**src/rtl/gate_sweep_ctrl.sv**
```systemverilog
// Sweeps all four 2-input vectors through N_IMPL gate implementations and
// counts mismatches against the golden function chosen by i_op.
module gate_sweep_ctrl #(
    parameter int HOLD_CYCLES = 2,
    parameter int N_IMPL      = 3
) (
    input  logic                  i_clk,
    input  logic                  i_rst,
    input  logic                  i_start,
    input  logic [1:0]            i_op,
    output logic                  o_a,
    output logic                  o_b,
    input  logic [N_IMPL-1:0]     i_dut_out,
    output logic                  o_busy,
    output logic                  o_done,
    output logic                  o_pass,
    output logic [3*N_IMPL-1:0]   o_err_cnt,
    output logic [1:0]            o_first_fail,
    output logic                  o_fail_valid
);

    typedef enum logic [1:0] {S_IDLE, S_SETTLE, S_CHECK, S_DONE} state_t;

    localparam logic [3:0] HOLD_LAST = 4'(HOLD_CYCLES - 1);

    state_t                r_state;
    state_t                w_next;
    logic [1:0]            r_vec;
    logic [1:0]            r_op;
    logic [3:0]            r_hold;
    logic [3*N_IMPL-1:0]   r_err;
    logic [1:0]            r_first;
    logic                  r_fvalid;

    logic                  w_start_ok;
    logic                  w_golden;
    logic [N_IMPL-1:0]     w_mis;
    logic [3*N_IMPL-1:0]   w_err_next;

    assign w_start_ok = i_start && (r_state == S_IDLE || r_state == S_DONE);

    always_comb begin
        w_golden = 1'b0;
        case (r_op)
            2'b00:   w_golden = ~(r_vec[1] | r_vec[0]);
            2'b01:   w_golden = ~(r_vec[1] ^ r_vec[0]);
            2'b10:   w_golden = ~(r_vec[1] & r_vec[0]);
            default: w_golden =   r_vec[1] ^ r_vec[0];
        endcase
    end

    assign w_mis = i_dut_out ^ {N_IMPL{w_golden}};

    // Per-implementation counters saturate at 7 so a bad part never wraps to "clean".
    for (genvar gi = 0; gi < N_IMPL; gi++) begin : g_err
        assign w_err_next[3*gi +: 3] = (w_mis[gi] && r_err[3*gi +: 3] != 3'd7)
                                     ? r_err[3*gi +: 3] + 3'd1
                                     : r_err[3*gi +: 3];
    end

    always_ff @(posedge i_clk or posedge i_rst) begin
        if (i_rst) r_state <= S_IDLE;
        else       r_state <= w_next;
    end

    always_comb begin
        w_next = r_state;
        case (r_state)
            S_IDLE, S_DONE: if (i_start) w_next = S_SETTLE;
            S_SETTLE:       if (r_hold == HOLD_LAST) w_next = S_CHECK;
            S_CHECK:        w_next = (r_vec == 2'd3) ? S_DONE : S_SETTLE;
            default:        w_next = S_IDLE;
        endcase
    end

    always_ff @(posedge i_clk or posedge i_rst) begin
        if (i_rst) begin
            r_vec    <= '0;
            r_op     <= '0;
            r_hold   <= '0;
            r_err    <= '0;
            r_first  <= '0;
            r_fvalid <= 1'b0;
        end else if (w_start_ok) begin
            r_op     <= i_op;
            r_vec    <= '0;
            r_hold   <= '0;
            r_err    <= '0;
            r_first  <= '0;
            r_fvalid <= 1'b0;
        end else if (r_state == S_SETTLE) begin
            r_hold <= r_hold + 4'd1;
        end else if (r_state == S_CHECK) begin
            r_err <= w_err_next;
            if (|w_mis && !r_fvalid) begin
                r_first  <= r_vec;
                r_fvalid <= 1'b1;
            end
            // Last vector stays on a/b through DONE.
            if (r_vec != 2'd3) begin
                r_vec  <= r_vec + 2'd1;
                r_hold <= '0;
            end
        end
    end

    always_comb begin
        o_busy = (r_state == S_SETTLE) || (r_state == S_CHECK);
        o_done = (r_state == S_DONE);
        o_pass = (r_state == S_DONE) && (r_err == '0);
    end

    assign o_a          = r_vec[1];
    assign o_b          = r_vec[0];
    assign o_err_cnt    = r_err;
    assign o_first_fail = r_first;
    assign o_fail_valid = r_fvalid;

endmodule

```
**config.mk**
```make
export PLATFORM = asap7
export DESIGN_NAME = gate_sweep_ctrl
export DESIGN_NICKNAME = d
export VERILOG_FILES = /design/src/rtl/gate_sweep_ctrl.sv
export SDC_FILE = /design/constraint.sdc
export NUM_CORES = 1
export LEC_CHECK = 0
export ABC_AREA = 1
export CAP_MARGIN = 20
export CORE_UTILIZATION = 25
export CORNER = BC
export CTS_BUF_LIST = BUFx8_ASAP7_75t_R BUFx16f_ASAP7_75t_R
export DETAILED_ROUTE_END_ITERATION = 12
export DONT_BUFFER_PORTS = 1
export PLACE_DENSITY = 0.37
export SLEW_MARGIN = 20
export SYNTH_ARGS = -nofsm -noshare
export SYNTH_HDL_FRONTEND = slang
export SYNTH_SLANG_ARGS = --single-unit
export TNS_END_PERCENT = 100
```
**constraint.sdc**
```tcl
# times in ps, capacitances in fF
create_clock -name i_clk -period 280 [get_ports i_clk]
set_clock_uncertainty 5 [all_clocks]
set_input_delay 14 -clock i_clk [delete_from_list [all_inputs] [get_ports i_clk]]
set_output_delay 14 -clock i_clk [all_outputs]
set_load 2 [all_outputs]
```
# After elaboration in Yosys (flattened, before gate mapping)
# Cells that the tools add are included.
totals:
  reg_bits: 22
  inputBits: 8
  out_inout_bits: 17
  wordCells: 91
op_classes:
  add_sub_neg: 5
  eq_ne: 14
  n_mux: 27
  bitwise_logic: 7
  n_reduce_logical: 29
ops:
  columns: ["cell", "count"]
  rows:
  - ["two-way mux 9 bit", 3]
  - ["two-way mux 2 bit", 11]
  - ["two-way mux 4 bit", 4]
  - ["AND reduction 3 bit", 5]
  - ["nonzero test 2 bit", 6]
  - ["adder 3 x 1 -> 3 bit (second input constant)", 3]
  - ["zero test 9 bit", 1]
  - ["two-way mux 3 bit", 3]
  - ["!= test 3 bit (second input constant)", 3]
  - ["== test 2 bit (second input constant)", 4]
  - ["!= test 2 bit (second input constant)", 4]
  - ["logical AND 1 bit", 6]
  - ["one-hot mux 2 bit (3 select lines)", 1]
  - ["nonzero test 3 bit", 2]
  - ["adder 4 x 1 -> 4 bit (second input constant)", 1]
  - ["== test 2 x 1 -> 1 bit (second input constant)", 2]
  - ["== test 4 x 1 -> 1 bit (second input constant)", 1]
  - ["zero test 2 bit", 2]
  - ["two-way mux 1 bit", 4]
  - ["AND reduction 2 bit", 2]
  - ["inverter 1 bit", 3]
  - ["one-hot mux 1 bit (3 select lines)", 1]
  - ["OR reduction 3 bit", 1]
  - ["XOR 3 bit", 1]
  - ["other kinds (7)", 8]

# Depth between registers and ports, before layout
# Gate-level depths: netlist of the first run.
logic_depth:
  depth_word: 10
  mapped_depth: 10
  depth_no_buf: 10

# Worst setup path before layout of the first run
# No wires, ideal clock.
synth_path:
  path_type: "reg2reg"
  from: "register r_state[0]"
  to: "register r_err[1], in the netlist o_err_cnt[1]"
  setup_time_ps: 14.6
  arrival_time_ps: 187.3
  t_required_ps: 260.4
  setup_slack_ps: 73.1
  stages_incl_launch_ff: 9
  n_path_buf: 1
  path_cell_list: "DFFASRHQNx1 INVx2 NOR2x2 INVx2 AND3x4 INVx1 BUFx3 AND4x2 AO21x2"
synth_between:
  elab_chain_cells: 5
  elab_cells_between_ends: 11
synth_rtl:
  columns: ["element", "line_no", "text"]
  rows:
  - ["from (decl)", "26", "state_t r_state;"]
  - ["from (signal assigned)", "63", "else r_state <= w_next;"]
  - ["== test 2 bit / zero test 2 bit (equally long branches)", "40", "assign w_start_ok = i_start && (r_state == S_IDLE || r_state == S_DONE);"]
  - ["logical OR 1 bit", "40", null]
  - ["logical AND 1 bit", "40", null]
  - ["!= test 2 bit (no source line) / nonzero test 2 bit (equally long branches)", null, null]
  - ["AND reduction 3 bit (no source line)", null, null]
  - ["to (signal assigned)", "94", "r_err <= w_err_next;"]
  - ["to (decl)", "31", "logic [3*N_IMPL-1:0] r_err;"]
# Several ways; a longest one is shown, not always the timed one.
# A chain may end at the register's enable or synchronous reset.

# Worst setup path after layout of the first run
layout_path:
  from: "register r_state[0]"
  to: "register r_err[7], in the netlist o_err_cnt[7]"
# The elaborated chain is that of the path after synthesis.

==> summary.md, run 1 <==
| Metric | Value |
|---|---|
| Pwr Total | 811 uW |
| Final Hold Fails | 0 |
| Hold path startpoint | i_dut_out[0] |
| Detailed Route Iter0 Violations | 5 |
| Residual antenna-violating net count after detailed routing | 0 |
| FF+latch count, synth | 22 |
| Final core utilization | 30.1% |
| Peak supply drop | 4.30 mV |
| CP delay by family, top | simple AND/OR/NAND/NOR gates |
| WL per Instance | 1.64 um |
| End of the worst register-to-register path | o_err_cnt[7]$_DFFE_PP0P_ |
| DRC viols | 0 |
| Worst Path Max Fanout | 12 |
| First-pass GRT wire length | around 700 um |
| Gpl congestion | around 0.53 |
| Initial Util | 25.6% |
| CTS tree | done |
| Largest net degree at the start of global routing | 23 |
| XOR/XNOR share of the synthesized area | 2.92% |
| I/O pin cnt | 25 |
| Post-synthesis compound-gate area fraction | between 20% and 30% |
| Ys flop type | DFFASRHQNx1 |
| Fin crit period | 228 ps |
| Worst Setup Path Type | flop to flop |
| YS warnings | 1 |
| Site Rows | 34 |
| Sequential cell area fraction in the yosys report | 37.9% |
| Fin crit share | between 80% and 90% |
| CP max stage cell | DFFASRHQNx1 |
| RSZ-0062 raised after global routing | no |
| Grt total ovfl | 0 |
| Hold/Removal Path Class | input port to flop |
| Via density per instance | 5.51 |
| Worst Tran Pin Value | between 100 and 150 ps |
| CTS sink cnt | 22 |
| Root Driver | BUFx8 |
| Max Cap Viol | 0 |
| R2R Setup Slk | 52 ps |
| TritonCTS Buffers | 3 |
| Avg Inst Size Synth | 0.126 um2 |
| Main area contributors after synthesis | DFFASRHQNx1 (38%), OAI21x1 (7.4%), INVx1 (6.6%) |
| Worst Reg-to-Reg Cells | 8 |
| Mapped Cells | around 180 |
| Core Region | 85.8 um2 |
| Slew Viols, Final | 0 |
| Cells after DPL | roughly 260 |
| Clock tree buffer depth | 2 |
| Area occupied by multi-input gates | roughly 11 um2 |
| Storage cell area | about 8.3 um2 |
| Mapped cell area | ~22 um2 |
| Vias in the first global route | 1500 |
| Worst-path clk slew | 13 ps |
| M4 WL | 26 um |
| Worst hold endpoint | o_err_cnt[0]$_DFFE_PP0P_ |
| Most frequent cell on the critical path | INVx2 |
| Critical Path RT | 296 ps |
| Cell-by-cell trace of the critical path | INVx2, NOR2x2, INVx2, AND3x4, INVx1, NAND2x2, NAND2x1, OAI21x1 |
| Synth unique cells | 26 |
| Pwr/cell area | about 31000 mW/mm2 |
| Worst Hold Depth | 4 |
| M2 WL | around 160 um |
| Post-synth ARST share | 100% |
| Die width | 11.4 um |
| Final Instance Count excl. Fillers | 274 |
| Detailed placer's ending HPWL | 378 um |
| Most frequent cells in the layout | INVx1 (33), DFFASRHQNx1 (22), TIEHIx1 (22), NAND2x1 (16), AO21x1 (15) |
| Chip height | 11.4 um |
| DR pass1 iterations | 2 |
| CP Data Arrival Time | 245 ps |
| Max_slew headroom | 55.9% |
| Full die area | roughly 130 um2 |
| Fin nets | 215 |
| Fill cell count | 409 |
| WP depth | 8 |
| Later-pin clock latency in the skew report | 35 ps |
| Total negative setup slack | 0 ps |
| Post-CTS setup buffers | 0 |
| Vias | around 1.5k |
| Largest family of logic cells by synthesized area | simple AND/OR/NAND/NOR gates |
| Port buffer count | 0 |
| Status | complete, no violations |
| Final setup fails | 0 |
| Crit. End Element | flop |
| Worst path bufs/invs | 3 |
| Top cell type's share of synthesized area | between 30% and 40% |
| Share of layout cells above drive strength 1 | 22.8% |
| Cell taking the most area after synthesis | DFFASRHQNx1 |
| Antenna cells | 0 |
| Critical path's largest stage delay | 57 ps |
| Most common cell after layout, fill and taps aside | INVx1 |
| Critical path launch point type | flop |
| M3 wire len | 239 um |
| P&R area growth vs syn | 17.5% |
| Simple-gate share of the synthesized area | 26.6% |
| Worst reg2reg startpoint | r_state[0]$_DFFE_PP0P_ |
| Fmax | 4380 MHz |
| CTS HTree Levels | 1 |
| Gr usage total | roughly 4.5% |
| Final WL | 449 um |
| Adder and majority gate portion of the synthesized area | 0% |
| Leak Pwr | 0.0121 uW |
## tightest hold or removal path, cell delays in order
cell and delay (ps):
OAI21x1 4, NAND2x2 8, AND4x2 13, AO21x1 12
## layout make-up
cell class | count | share of cell area, %
clock buffers | 3 | 2.03
clock inverters | 1 | 0.282
inverters | 39 | 7.00
multi-input cells | 110 | 44.5
flip-flops and latches | 22 | 32.3
well taps | 68 | 7.67
tie cells | 22 | 3.72
repair buffers | 9 | 2.54
## power by group
group | switching (uW) | leakage [uW] | internal [uW]
logic | 316 | 0.00920 | 192
registers | 56.0 | 0.00235 | 155
clock network | 41.1 | 0.000506 | 50.6
total | 413 | 0.0121 | 397
## metal layers
layer  global-route usage [%]  part of all wire, %  vias up
M6                          0                    0        0
M2                       8.90                   37      832
M4                       1.50                  5.8       24
M5                       1.26                  4.2        0
M3                       10.2                   53       59
M1                          -                    -      595
M7                          0                    0        -
## worst max path at each step
stage | startpoint | endpoint | slack [ps]
after floorplan | r_state[0]$_DFFE_PP0P_ | o_err_cnt[1]$_DFFE_PP0P_ | 73
after global placement | r_state[0]$_DFFE_PP0P_ | o_err_cnt[7]$_DFFE_PP0P_ | 57
after detailed placement | r_state[0]$_DFFE_PP0P_ | o_err_cnt[7]$_DFFE_PP0P_ | 53
after CTS | r_state[0]$_DFFE_PP0P_ | o_err_cnt[7]$_DFFE_PP0P_ | 51
after global routing | r_state[0]$_DFFE_PP0P_ | o_err_cnt[7]$_DFFE_PP0P_ | 41
final | r_state[0]$_DFFE_PP0P_ | o_err_cnt[7]$_DFFE_PP0P_ | 52
## cell families after synthesis
family	Yosys count
flops	22
other cells	1
simple gates	58
buf+inv	42
xor+xnor	4
compound gates	48
## flip-flops by register name, indices dropped and copies added (netlist names)
register      flops
r_hold            4
r_vec             2
r_op              2
r_state           2
o_first_fail      2
o_fail_valid      1
o_err_cnt         9
## what timing repair did
| item | 4_1_cts | 5_1_grt |
|---|---|---|
| hold endpoints to repair | 18 | 0 |
| resized for setup | 0 | 0 |
| setup endpoints to repair | 0 | 0 |
| hold buffers | 9 | 0 |
## stage by stage
step	area [um2]	worst slack [ps]	hold WS, ps
final	25.8	51.8	1.11
after global routing	25.8	40.6	2.58
after CTS	25.8	51.0	1.11
after detailed placement	24.6	53.0	23.1
after global placement	24.6	57.4	23.2
after floorplan	22.9	73.1	20.2
## cell usage after synthesis (2+ instances only)
cell type / instances
AND3x1: 13
AND4x2: 2
AO21x1: 15
AO21x2: 2
AOI21x1: 8
DFFASRHQNx1: 22
INVx1: 33
INVx2: 5
NAND2x1: 16
NAND2x2: 5
NOR2x1: 13
NOR2x2: 4
OA21x2: 9
OAI21x1: 14
XOR2x2: 3
(Power assumes the default switching activity.)
==> inputs of run 2 (changes only) <==
Settings changed: ABC_AREA 1 to 0.
Clock period 280 ps to 228 ps, I/O delays scaled along.
==> run 2 against run 1 <==
  * The run now ends with hold timing unresolved
  * Non-clock buffer count is 9 higher
  * Sequential power grew 14%
  * Worst hold slack lost 2.0 ps
  * Final cell count shrank 9.5%
  * Synthesized cell count decreased by 15%
  * Count of clock-buffer cells in the layout did not move
  * Critical endpoint is now o_err_cnt[4]$_DFFE_PP0P_
  * Highest routed layer unchanged
  * Global-route usage is essentially flat
  * Sequential share of layout area up 2.0 points
  * Wire length is 2.0% lower
==> summary.md, run 2 <==
| Metric | Value |
|---|---|
| Status | finished, violations left |
| Failing checks | hold timing |
| XOR/XNOR share of the synthesized area | 3.97% |
| RSZ-0062 raised after global routing | no |
| Worst Reg-to-Reg Cells | 6 |
| Slew Viols, Final | 0 |
| Peak supply drop | around 5.1 mV |
| Grt total ovfl | 0 |
| Cell Area, Placed | 23.1 um2 |
| Switch share | approximately 40% |
| Cell taking the most area after synthesis | DFFASRHQNx1 |
| First-pass GRT wire length | roughly 700 um |
| Final setup fails | 0 |
| Post-CTS sizing | 0 |
| Avg Inst Size Synth | 0.137 um2 |
| Largest net degree at the start of global routing | 23 |
| Port buffer count | 0 |
| Setup WS pre-CTS | 11.6 ps |
| Final core utilization | slightly above 30% |
| Worst Setup Path Type | flop to flop |
| TritonCTS Buffers | 3 |
| Worst Tran Pin Value | approximately 140 ps |
| Worst Path Max Fanout | 8 |
| Fin nets | 192 |
| I/O pin cnt | 25 |
| Clk pwr share | between 10% and 20% |
| Worst Hold Depth | 2 |
| Combinational power share | 55.7% |
| Chip height | 11.0 um |
| End of the worst register-to-register path | o_err_cnt[4]$_DFFE_PP0P_ |
| Post-synthesis compound-gate area fraction | 21.7% |
| Top cells by count, synth | DFFASRHQNx1 (22), INVx1 (22), AO21x1 (9) |
| Final WS setup | 9.58 ps |
| Gpl congestion | 0.533 |
| Full die area | 121 um2 |
| Vias | ~1.5k |
| Post-synth ARST share | 100% |
| Initial Util | around 25% |
| Worst reg2reg startpoint | r_vec[0]$_DFFE_PP0P_ |
| Residual antenna-violating net count after detailed routing | 0 |
| Cell-internal power | between 400 and 500 uW |
| Root Driver | BUFx8 |
| Main area contributors after synthesis | DFFASRHQNx1 (41%), INVx1 (4.8%), OA21x2 (4.0%) |
| Critical path launch point type | flop |
| Worst hold endpoint | o_fail_valid$_DFFE_PP0P_ |
| Crit. End Element | flop |
| Fill cell count | 393 |
| R2R Setup Slk | 10 ps |
| Detailed Route Iter0 Violations | 15 |
| CTS HTree Levels | 1 |
| Net switching power | between 300 and 400 uW |
| Synth unique cells | 30 |
| Fin crit share | 95.8% |
| Sequential cell area fraction in the yosys report | roughly 41% |
| Max FFs per register | 9 |
| FF+latch count, synth | 22 |
| Clock tree buffer depth | 2 |
| WL per Instance | about 1.8 um |
| Vias in the first global route | approximately 1.4k |
| DRC viols | 0 |
| Critical Path RT | 252 ps |
| Sequential cell fraction of total power | around 30% |
| Pwr/cell area | around 32000 mW/mm2 |
| YS warnings | 1 |
| Detailed placer's ending HPWL | roughly 350 um |
| Tightest hold margin | -0.846 ps |
| Leak Pwr | 0.0118 uW |
| Later-pin clock latency in the skew report | 34 ps |
| Total negative setup slack | 0 ps |
| P&R area growth vs syn | 20.2% |
| Max_slew headroom | 55.9% |
| Antenna cells | 0 |
| Most frequent cells in the layout | INVx1 (22), DFFASRHQNx1 (22), TIEHIx1 (22) |
| Hold/Removal Path Class | input port to flop |
| Final Hold Fails | 1 |
| Top cell type's share of synthesized area | 41.2% |
| Largest family of logic cells by synthesized area | simple AND/OR/NAND/NOR gates |
| Final WL | 440 um |
| Simple-gate share of the synthesized area | 24.5% |
| DR pass1 iterations | 3 |
| Core Region | 79.9 um2 |
| Ys flop type | DFFASRHQNx1 |
| Via density per instance | 5.98 |
| Adder and majority gate portion of the synthesized area | 0% |
| CP Data Arrival Time | 243 ps |
| Die width | 11.0 um |
| Fmax | 4580 MHz |
| Max Cap Viol | 0 |
| Post-route cell area | ~24 um2 |
| CTS tree | done |
| Gr usage total | 4.54% |
| Post-CTS setup buffers | 0 |
| Worst-path clk slew | 12 ps |
| Mapped Cells | 148 |
| CTS sink cnt | 22 |
| Hold path startpoint | i_start |
| Share of layout cells above drive strength 1 | 27.5% |
| Site Rows | 33 |
| Fin crit period | 218 ps |
| Mapped cell area | 20.2 um2 |
run 2: kinds of logic (layout without fill, tap and decap cells):
family          count (synthesis)  in the layout
other cells                     1             22
flops                          22             22
buf+inv                        30             43
compound gates                 38             38
xor+xnor                        5              5
simple gates                   52             52
run 2: worst max path at each step:
| stage | from | to | slack, ps | cells past startpoint |
|---|---|---|---|---|
| floorplan | r_vec[0]$_DFFE_PP0P_ | o_err_cnt[4]$_DFFE_PP0P_ | 21 | 7 |
| global placement | r_vec[0]$_DFFE_PP0P_ | o_err_cnt[4]$_DFFE_PP0P_ | 13 | 6 |
| detailed placement | r_vec[0]$_DFFE_PP0P_ | o_err_cnt[4]$_DFFE_PP0P_ | 12 | 6 |
| CTS | r_vec[0]$_DFFE_PP0P_ | o_err_cnt[4]$_DFFE_PP0P_ | 10 | 6 |
| global route | r_vec[0]$_DFFE_PP0P_ | o_err_cnt[4]$_DFFE_PP0P_ | 5 | 6 |
| finish | r_vec[0]$_DFFE_PP0P_ | o_err_cnt[4]$_DFFE_PP0P_ | 10 | 6 |
run 2: critical path, stage by stage, from the launching register on:
cell and delay, ps:
DFFASRHQNx1 59, OR3x1 25, AND3x1 13, AO21x2 23, XOR2x2 29, OR5x1 33, OA211x2 26
run 2: final cells by class:
type	instances	area, um2	share of cell area (%)
multi-input combinational	95	10.1	41.8
sequential	22	8.34	34.3
tap	66	1.92	7.92
timing repair buffer	18	1.44	5.94
inverter	22	0.962	3.96
tie	22	0.962	3.96
clock buffer	3	0.525	2.16
run 2: metrics by stage:
stage | cells | hold slack, ps | total power, uW
2_1_floorplan | 169 | 11.3 | 615
3_3_place_gp | 236 | 11.4 | 668
3_5_place_dp | 236 | 11.6 | 670
6_report | 248 | -0.846 | 779
5_1_grt | 248 | 0.816 | 813
4_1_cts | 248 | 0.240 | 788
run 2: repair_timing:
item	CTS	global route
endpoints found under the setup margin	0	0
hold buffers	9	0
hold endpoints to repair	27	0
run 2: power by group through the flow:
| stage | Clock [uW] | Combinational, uW | Sequential [uW] |
|---|---|---|---|
| after floorplan | 0 | 383 | 232 |
| after global routing | 111 | 456 | 246 |
| after detailed placement | 0 | 425 | 245 |
| final | 104 | 434 | 241 |
| after CTS | 107 | 438 | 242 |
| after global placement | 0 | 424 | 244 |
run 2: metal layers:
| layer | track usage [%] | vias to the layer above | routed length (um) |
|---|---|---|---|
| M3 | 8.99 | 61 | 214 |
| M2 | 10.1 | 840 | 182 |
| M7 | 0 | - | 0 |
| M1 | - | 563 | - |
| M5 | 1.51 | 0 | 19 |
| M4 | 1.62 | 20 | 23 |
| M6 | 0 | 0 | 0 |
